--- src/rtl/hazard_ctrl_if.sv ---
// ---------------------------------------------------------------------------
// hazard_ctrl_if : pipeline-side signal bundle for the hazard controller
// Rev 1.0
// ---------------------------------------------------------------------------
`default_nettype none

interface hazard_ctrl_if;
  logic [31:0] ifid_inst_i;
  logic [31:0] idex_inst_i;
  logic        idex_MemToReg_i;
  logic        idex_RegWrite_i;
  logic        idex_IsBranch_i;
  logic        idex_IsJump_i;
  logic        branch_taken_i;
  logic        pc_write_o;
  logic        ifid_write_o;
  logic        idex_bubble_o;
  logic        ifid_flush_o;
  logic        idex_flush_o;
  logic [31:0] stall_cnt_o;
  logic [31:0] flush_cnt_o;

  modport master (
    output ifid_inst_i, idex_inst_i, idex_MemToReg_i, idex_RegWrite_i,
           idex_IsBranch_i, idex_IsJump_i, branch_taken_i,
    input  pc_write_o, ifid_write_o, idex_bubble_o, ifid_flush_o,
           idex_flush_o, stall_cnt_o, flush_cnt_o
  );

  modport slave (
    input  ifid_inst_i, idex_inst_i, idex_MemToReg_i, idex_RegWrite_i,
           idex_IsBranch_i, idex_IsJump_i, branch_taken_i,
    output pc_write_o, ifid_write_o, idex_bubble_o, ifid_flush_o,
           idex_flush_o, stall_cnt_o, flush_cnt_o
  );
endinterface

`default_nettype wire

--- src/rtl/hazard_ctrl.sv ---
// ---------------------------------------------------------------------------
// hazard_ctrl : load-use stall and taken-branch/jump flush controller
// Rev 1.0
// ---------------------------------------------------------------------------
`default_nettype none

module hazard_ctrl #(
  parameter int LOAD_STALL_CYCLES = 1
) (
  input  wire            clk_i,
  input  wire            rst_i,
  hazard_ctrl_if.slave   hz
);

  localparam logic [0:0] RUN   = 1'b0;
  localparam logic [0:0] STALL = 1'b1;

  localparam logic [3:0] C_STALL_RELOAD = 4'(LOAD_STALL_CYCLES - 1);
  localparam bit         C_MULTI_CYCLE  = (LOAD_STALL_CYCLES > 1);

  logic [0:0]  state_q, state_d;
  logic [3:0]  stall_left_q, stall_left_d;
  logic [31:0] stall_cnt_q, stall_cnt_d;
  logic [31:0] flush_cnt_q, flush_cnt_d;

  logic [5:0] ifid_op;
  logic [4:0] ifid_rs, ifid_rt, ld_dst;
  logic       uses_rt, load_use, ctrl_haz;

  always_comb begin
    ifid_op = hz.ifid_inst_i[31:26];
    ifid_rs = hz.ifid_inst_i[25:21];
    ifid_rt = hz.ifid_inst_i[20:16];
    ld_dst  = hz.idex_inst_i[20:16];
    // Only R-type, sw and beq read rt as a source operand
    uses_rt = (ifid_op == 6'h00) || (ifid_op == 6'h2B) || (ifid_op == 6'h04);
    load_use = hz.idex_MemToReg_i && hz.idex_RegWrite_i && (ld_dst != 5'd0) &&
               ((ld_dst == ifid_rs) || (uses_rt && (ld_dst == ifid_rt)));
    ctrl_haz = hz.idex_IsJump_i || (hz.idex_IsBranch_i && hz.branch_taken_i);
  end

  always_ff @(posedge clk_i) begin
    if (rst_i) begin
      state_q      <= RUN;
      stall_left_q <= 4'd0;
      stall_cnt_q  <= 32'd0;
      flush_cnt_q  <= 32'd0;
    end else begin
      state_q      <= state_d;
      stall_left_q <= stall_left_d;
      stall_cnt_q  <= stall_cnt_d;
      flush_cnt_q  <= flush_cnt_d;
    end
  end

  always_comb begin
    state_d      = state_q;
    stall_left_d = stall_left_q;
    stall_cnt_d  = stall_cnt_q;
    flush_cnt_d  = flush_cnt_q;
    if (ctrl_haz) begin
      // A redirect kills whatever the stall was protecting
      state_d      = RUN;
      stall_left_d = 4'd0;
      flush_cnt_d  = flush_cnt_q + 32'd1;
    end else if (state_q == STALL) begin
      stall_cnt_d  = stall_cnt_q + 32'd1;
      stall_left_d = stall_left_q - 4'd1;
      if (stall_left_q == 4'd1) begin
        state_d = RUN;
      end
    end else if (load_use) begin
      stall_cnt_d = stall_cnt_q + 32'd1;
      if (C_MULTI_CYCLE) begin
        state_d      = STALL;
        stall_left_d = C_STALL_RELOAD;
      end
    end
  end

  always_comb begin
    hz.pc_write_o    = 1'b1;
    hz.ifid_write_o  = 1'b1;
    hz.idex_bubble_o = 1'b0;
    hz.ifid_flush_o  = 1'b0;
    hz.idex_flush_o  = 1'b0;
    if (!rst_i) begin
      if (ctrl_haz) begin
        hz.ifid_flush_o = 1'b1;
        hz.idex_flush_o = 1'b1;
      end else if ((state_q == STALL) || load_use) begin
        hz.pc_write_o    = 1'b0;
        hz.ifid_write_o  = 1'b0;
        hz.idex_bubble_o = 1'b1;
      end
    end
  end

  assign hz.stall_cnt_o = stall_cnt_q;
  assign hz.flush_cnt_o = flush_cnt_q;

endmodule

`default_nettype wire

--- src/flat_wrapper.sv ---
// flat-port wrapper written by rule: the top's interface ports become plain ports
module hazard_ctrl_flat 
#(
  parameter int LOAD_STALL_CYCLES = 1
)
  (clk_i, rst_i, hz_ifid_inst_i, hz_idex_inst_i, hz_idex_MemToReg_i, hz_idex_RegWrite_i, hz_idex_IsBranch_i, hz_idex_IsJump_i, hz_branch_taken_i, hz_pc_write_o, hz_ifid_write_o, hz_idex_bubble_o, hz_ifid_flush_o, hz_idex_flush_o, hz_stall_cnt_o, hz_flush_cnt_o);
  hazard_ctrl_if hz_i ();
  input  wire clk_i;
  input  wire rst_i;
  input wire logic [$bits(hz_i.ifid_inst_i)-1:0] hz_ifid_inst_i;
  input wire logic [$bits(hz_i.idex_inst_i)-1:0] hz_idex_inst_i;
  input wire logic [$bits(hz_i.idex_MemToReg_i)-1:0] hz_idex_MemToReg_i;
  input wire logic [$bits(hz_i.idex_RegWrite_i)-1:0] hz_idex_RegWrite_i;
  input wire logic [$bits(hz_i.idex_IsBranch_i)-1:0] hz_idex_IsBranch_i;
  input wire logic [$bits(hz_i.idex_IsJump_i)-1:0] hz_idex_IsJump_i;
  input wire logic [$bits(hz_i.branch_taken_i)-1:0] hz_branch_taken_i;
  output wire logic [$bits(hz_i.pc_write_o)-1:0] hz_pc_write_o;
  output wire logic [$bits(hz_i.ifid_write_o)-1:0] hz_ifid_write_o;
  output wire logic [$bits(hz_i.idex_bubble_o)-1:0] hz_idex_bubble_o;
  output wire logic [$bits(hz_i.ifid_flush_o)-1:0] hz_ifid_flush_o;
  output wire logic [$bits(hz_i.idex_flush_o)-1:0] hz_idex_flush_o;
  output wire logic [$bits(hz_i.stall_cnt_o)-1:0] hz_stall_cnt_o;
  output wire logic [$bits(hz_i.flush_cnt_o)-1:0] hz_flush_cnt_o;
  assign hz_i.ifid_inst_i = hz_ifid_inst_i;
  assign hz_i.idex_inst_i = hz_idex_inst_i;
  assign hz_i.idex_MemToReg_i = hz_idex_MemToReg_i;
  assign hz_i.idex_RegWrite_i = hz_idex_RegWrite_i;
  assign hz_i.idex_IsBranch_i = hz_idex_IsBranch_i;
  assign hz_i.idex_IsJump_i = hz_idex_IsJump_i;
  assign hz_i.branch_taken_i = hz_branch_taken_i;
  assign hz_pc_write_o = hz_i.pc_write_o;
  assign hz_ifid_write_o = hz_i.ifid_write_o;
  assign hz_idex_bubble_o = hz_i.idex_bubble_o;
  assign hz_ifid_flush_o = hz_i.ifid_flush_o;
  assign hz_idex_flush_o = hz_i.idex_flush_o;
  assign hz_stall_cnt_o = hz_i.stall_cnt_o;
  assign hz_flush_cnt_o = hz_i.flush_cnt_o;
  hazard_ctrl #(.LOAD_STALL_CYCLES(LOAD_STALL_CYCLES)) u_core (.clk_i(clk_i), .rst_i(rst_i), .hz(hz_i));
endmodule
--- config.mk ---
export PLATFORM = ihp-sg13g2
export DESIGN_NAME = hazard_ctrl_flat
export DESIGN_NICKNAME = d
export VERILOG_FILES = /design/src/rtl/hazard_ctrl_if.sv /design/src/rtl/hazard_ctrl.sv /design/src/flat_wrapper.sv
export SDC_FILE = /design/constraint.sdc
export NUM_CORES = 1
export LEC_CHECK = 0
export BUFFER_PORTS_ARGS = -buffer_cell sg13g2_buf_1
export CORE_MARGIN = 25
export CORE_UTILIZATION = 55
export CTS_CLUSTER_DIAMETER = 40
export DETAILED_ROUTE_END_ITERATION = 6
export PLACE_DENSITY = 0.83
export RECOVER_POWER = 25
export SLEW_MARGIN = 30
export SYNTH_ARGS = -nofsm -noshare
export SYNTH_HDL_FRONTEND = slang
export SYNTH_SLANG_ARGS = --single-unit
--- constraint.sdc ---
create_clock -name clk_i -period 4.22 [get_ports clk_i]
set_input_delay 0.844 -clock clk_i [delete_from_list [all_inputs] [get_ports clk_i]]
set_output_delay 0.844 -clock clk_i [all_outputs]
set_load 0.1 [all_outputs]
# Yosys cells after proc, flatten, opt, wreduce, memory -nomap -nowiden
# Index checks and enable logic that the tools add are counted.
# word_totals
mem_count	0
latchBits	0
out_inout_bits	69
wordCells	41
reg_bits	69
romBits	0
mem_bits_rw	0
# classes
shift	0
eq_ne	5
addsub	3
mul	0
muxes	11
bitwise	2
div	0
reduce_logical	16
magnitude_cmp	0
# op_table
op	n
$add A32 B1 Y32 const B	2
$mux W32	2
$eq A5 B5 Y1	2
$mux W1	9
$eq A6 B3 Y1 const B	1
$eq A6 B6 Y1 const B	1
$logic_not A6 Y1	1
$logic_and A1 B1 Y1	5
$logic_or A1 B1 Y1	5
$reduce_bool A5 Y1	1
$eq A4 B1 Y1 const B	1
$sub A4 B1 Y4 const B	1
$reduce_or A3 Y1	1
$not A1 Y1	2
$reduce_and A2 Y1	1
$reduce_bool A2 Y1	1
$reduce_or A2 Y1	1

# Longest topological paths before layout
# logic_depth
ltp_word	10
ltp_mapped	10

# Worst setup path after synthesis
# OpenSTA, ideal clock, no wires.
# synth_path
path_kind	input to output
from	in hz_idex_inst_i[16]
to	out hz_pc_write_o
required_time_ps	3376
path_stages	10
setup_slack_ps	76
arrival_ps	3300
cell_sequence	xor2_1 -> nor4_1 -> nand3_1 -> a21o_1 -> buf_1 -> buf_2 -> buf_2 -> nor2_1 -> inv_1 -> buf_1
# synth_between
elab_chain_len	8
word_cells_on_any_way	11
cone_classes	eq/ne (2); mux (3); reduce/logical (6)
# synth_lines
element	line	text
from (decl)	flat_wrapper.sv:11	input wire logic [$bits(hz_i.idex_inst_i)-1:0] hz_idex_inst_i;
$eq A5 B5 Y1	hazard_ctrl.sv:38	((ld_dst == ifid_rs) || (uses_rt && (ld_dst == ifid_rt)));
$logic_and A1 B1 Y1	hazard_ctrl.sv:38	
$logic_or A1 B1 Y1	hazard_ctrl.sv:38	
$logic_and A1 B1 Y1 *	hazard_ctrl.sv:37	load_use = hz.idex_MemToReg_i && hz.idex_RegWrite_i && (ld_dst != 5'd0) &&
$logic_or A1 B1 Y1 *	hazard_ctrl.sv:91	end else if ((state_q == STALL) || load_use) begin
$mux W1 * (3 in a row)	-	
to (decl)	flat_wrapper.sv:17	output wire logic [$bits(hz_i.pc_write_o)-1:0] hz_pc_write_o;
# Every way passes the cells marked *; elsewhere a longest branch is shown, timed or not.

# Worst setup path after layout
# layout_path
from	in hz_idex_inst_i[16]
to	out hz_idex_bubble_o
# layout_between
elab_chain_len	8
word_cells_on_any_way	11
cone_classes	eq/ne (2); mux (3); reduce/logical (6)
# layout_lines
element	line	text
$eq A5 B5 Y1	hazard_ctrl.sv:38	
$logic_and A1 B1 Y1	hazard_ctrl.sv:38	
$logic_or A1 B1 Y1	hazard_ctrl.sv:38	
$logic_and A1 B1 Y1 *	hazard_ctrl.sv:37	
$logic_or A1 B1 Y1 *	hazard_ctrl.sv:91	
$mux W1 *	hazard_ctrl.sv:91	
$mux W1 *	hazard_ctrl.sv:88	if (ctrl_haz) begin
$mux W1 *	hazard_ctrl.sv:87	if (!rst_i) begin
to (decl)	flat_wrapper.sv:19	output wire logic [$bits(hz_i.idex_bubble_o)-1:0] hz_idex_bubble_o;
# Marks and branches as above.

==> metrics <==
critical-path cell list=buf_1 > xor2_1 > nor4_1 > nand3_1 > a21o_1 > nor2_1 > buf_1; # IOs=140; Hold Crit Class=reg2reg; Rows=29; Worst Max-Slew Pin Slew=0.544 ns; total power=0.00142 W; GPL Wtd Cong=0.519; Setup Buffers After CTS=0; PD cells=168 nW/um^2; Req. time, crit path=3.38 ns; post-synthesis sequential area ratio=just under 50%; clock-pin slew on the worst setup and hold paths=roughly 0.03 ns; commonest non-fill, non-tap cell in the layout=buf_1; mux cell area share after synthesis=0%; Final Non-Filler Cells=610; xor/xnor share of the synthesized area=8.41%; Max Clk Rate=344 MHz; die height=162 um; max-fanout violation count=1; post-route ant nets=0; Critical Path Source Type=input pin; max layer used=Metal5; worst-path maximum fanout=7; H-tree depth=4; Setup TNS=0 ns; unique cell type count in the Yosys netlist=29; die area=26200 um^2; Hold Buf Count CTS=0; routed wire length=13600 um; # resized after CTS=0; Final nets=672; dpl hpwl=10800 um; post-place setup slack=1.27 ns; vias per cell=~5.6; Leak=around 270 nW; synth top area cells=dfrbpq_1 (49%), xor2_1 (5.9%), a21oi_1 (5.1%); Clock Latency Late Sink=0.32 ns; Clock Skew=0.00418 ns; Relative slew margins=78.3%; largest net degree at the start of global routing=17; WP data arrival=2.06 ns; most used cell, CP=buf_1; Initial Utilization=between 50% and 60%; total clock sinks=69; global route overflow=0; Synth Register Bits=69; first-pass GRT wire length=between 20000 and 25000 um; most frequent cells in the layout=buf_1 (122), dfrbpq_1 (69), tiehi (69), a21oi_1 (39), nor2_1 (39); DRT Pass-1 Iters=4; root buffer cell=buf_4; WL Metal4=370 um; vias in the first global route=3366; WL/cell=about 22 um; setup ws final=1.32 ns; I/O Buffers=96; Max rail drop VDD=1.93 mV; run status=complete, but fails checks; Die Wd=162 um; Worst path max stage delay=0.38 ns; all-layer global routing usage=7.26%; top cell type's share of synthesized area=49.0%; Compound-Gate Fraction of Synth Area=10.6%; share of layout cells above drive strength 1=between 2 and 3%; core area=12200 um^2; Mapped Cells=between 400 and 500; total number of vias=3427; main combinational cell family by area after synthesis=simple AND/OR/NAND/NOR gates; clock buffer depth=2; unrepaired setup endpoints after global routing=false; n_taps=0; Synth Warn #=1; Final min period=a little under 3 ns; DR DRC count=0; max-cap viol count=0; Cell Area, Synth=6900 um^2; CTS tree=done; Synth-to-Final Area Change=22.1%; ANT cells=0; clock buffer count from CTS=17; Metal3 wire len=around 5400 um; CP Class=in2out; final hold vios=0; Max Slew Vio Count=0; Critical Path End Type=primary output; Tcrit/Tclk final=68.8%; antenna violations before repair=0; failing checks=fanout limit; Simple-Gate Fraction of Synth Area=a little over a quarter; Synth Area per Inst=16.3 um^2; CP max-delay cell=buf_1; Synth area leader=dfrbpq_1; final setup violation count=0; wl on Metal2=7810 um; placed insts=582; DRT iter0 DRCs=231
==> state kept, by name, summed over array words and instances (netlist names) <==
signal / cells
u_core.hz.flush_cnt_o: 32
u_core.hz.stall_cnt_o: 32
u_core.stall_left_q: 4
u_core.state_q: 1
==> kinds of logic (layout without fill, tap and decap cells) <==
family / after synthesis / in the layout
XOR/XNOR: 40 / 40
flip-flops: 69 / 69
AO/OA/AOI/OAI: 79 / 79
buffers and inverters: 50 / 168
AND/OR/NAND/NOR: 185 / 185
other: 1 / 69
==> layer usage <==
layer	global-route usage [%]	up-vias
Metal1	-	1823
Metal4	0.0864	4
Metal2	20.0	1520
Metal3	10.1	80
Metal5	0	-
==> worst paths after layout <==
check / slack (ns) / to / start / cells past startpoint
worst min register to register: 0.30 / u_core.stall_left_q[0] / u_core.stall_left_q[0] / 2
worst max register to register: 2.48 / u_core.hz.stall_cnt_o[26] / u_core.hz.stall_cnt_o[1] / 8
worst min-delay path: 0.30 / u_core.stall_left_q[0] / u_core.stall_left_q[0] / 2
worst max-delay path: 1.32 / hz_idex_bubble_o / hz_idex_inst_i[16] / 7
==> synthesized netlist by cell type <==
library cell,instances
buf_8,2
xor2_1,28
nor3_2,1
xnor2_1,12
or3_1,18
nand3b_1,8
and3_1,3
a21oi_1,39
nor4_1,5
inv_1,18
a21o_1,4
dfrbpq_1,69
and4_1,9
and2_1,12
nand4_1,26
nand2_1,21
or4_1,3
tiehi,1
nor3_1,5
nand3_1,24
o21ai_1,36
buf_1,21
buf_4,1
nor2_1,39
nor2b_1,5
nand2b_1,1
nor4_2,1
or2_1,4
buf_2,8
==> per-stage QoR <==
stage / hold WS [ns] / area [um^2] / util [%]
6_report: 0.302 / 8430 / 69.0
5_1_grt: 0.327 / 8430 / 69.0
4_1_cts: 0.307 / 8440 / 69.2
3_5_place_dp: 0.298 / 7990 / 65.5
3_3_place_gp: 0.288 / 7990 / 65.5
2_1_floorplan: 0.276 / 7390 / -
==> worst max-delay path: cells and delay by family <==
| kind | cells | cell delay (ns) |
|---|---|---|
| buffers and inverters | 2 | 0.46 |
| AND/OR/NAND/NOR | 3 | 0.43 |
| AO/OA/AOI/OAI | 1 | 0.21 |
| XOR/XNOR | 1 | 0.12 |
==> power breakdown <==
| group | total, W | internal [W] | switching, W |
|---|---|---|---|
| sequential | 0.000890 | 0.000888 | 0.00000246 |
| clock | 0.000477 | 0.000293 | 0.000184 |
| combinational | 0.0000501 | 0.0000130 | 0.0000371 |
| total | 0.00142 | 0.00119 | 0.000223 |
==> final cells by class <==
class / count / area [um^2]
tie: 69 / 501
inverter: 18 / 98.0
clock buffer: 17 / 392
sequential: 69 / 3380
clock inverter: 11 / 59.9
fill: 599 / 3780
timing repair buffer: 122 / 885
multi-input combinational: 304 / 3110
(Power assumes the default switching activity.)
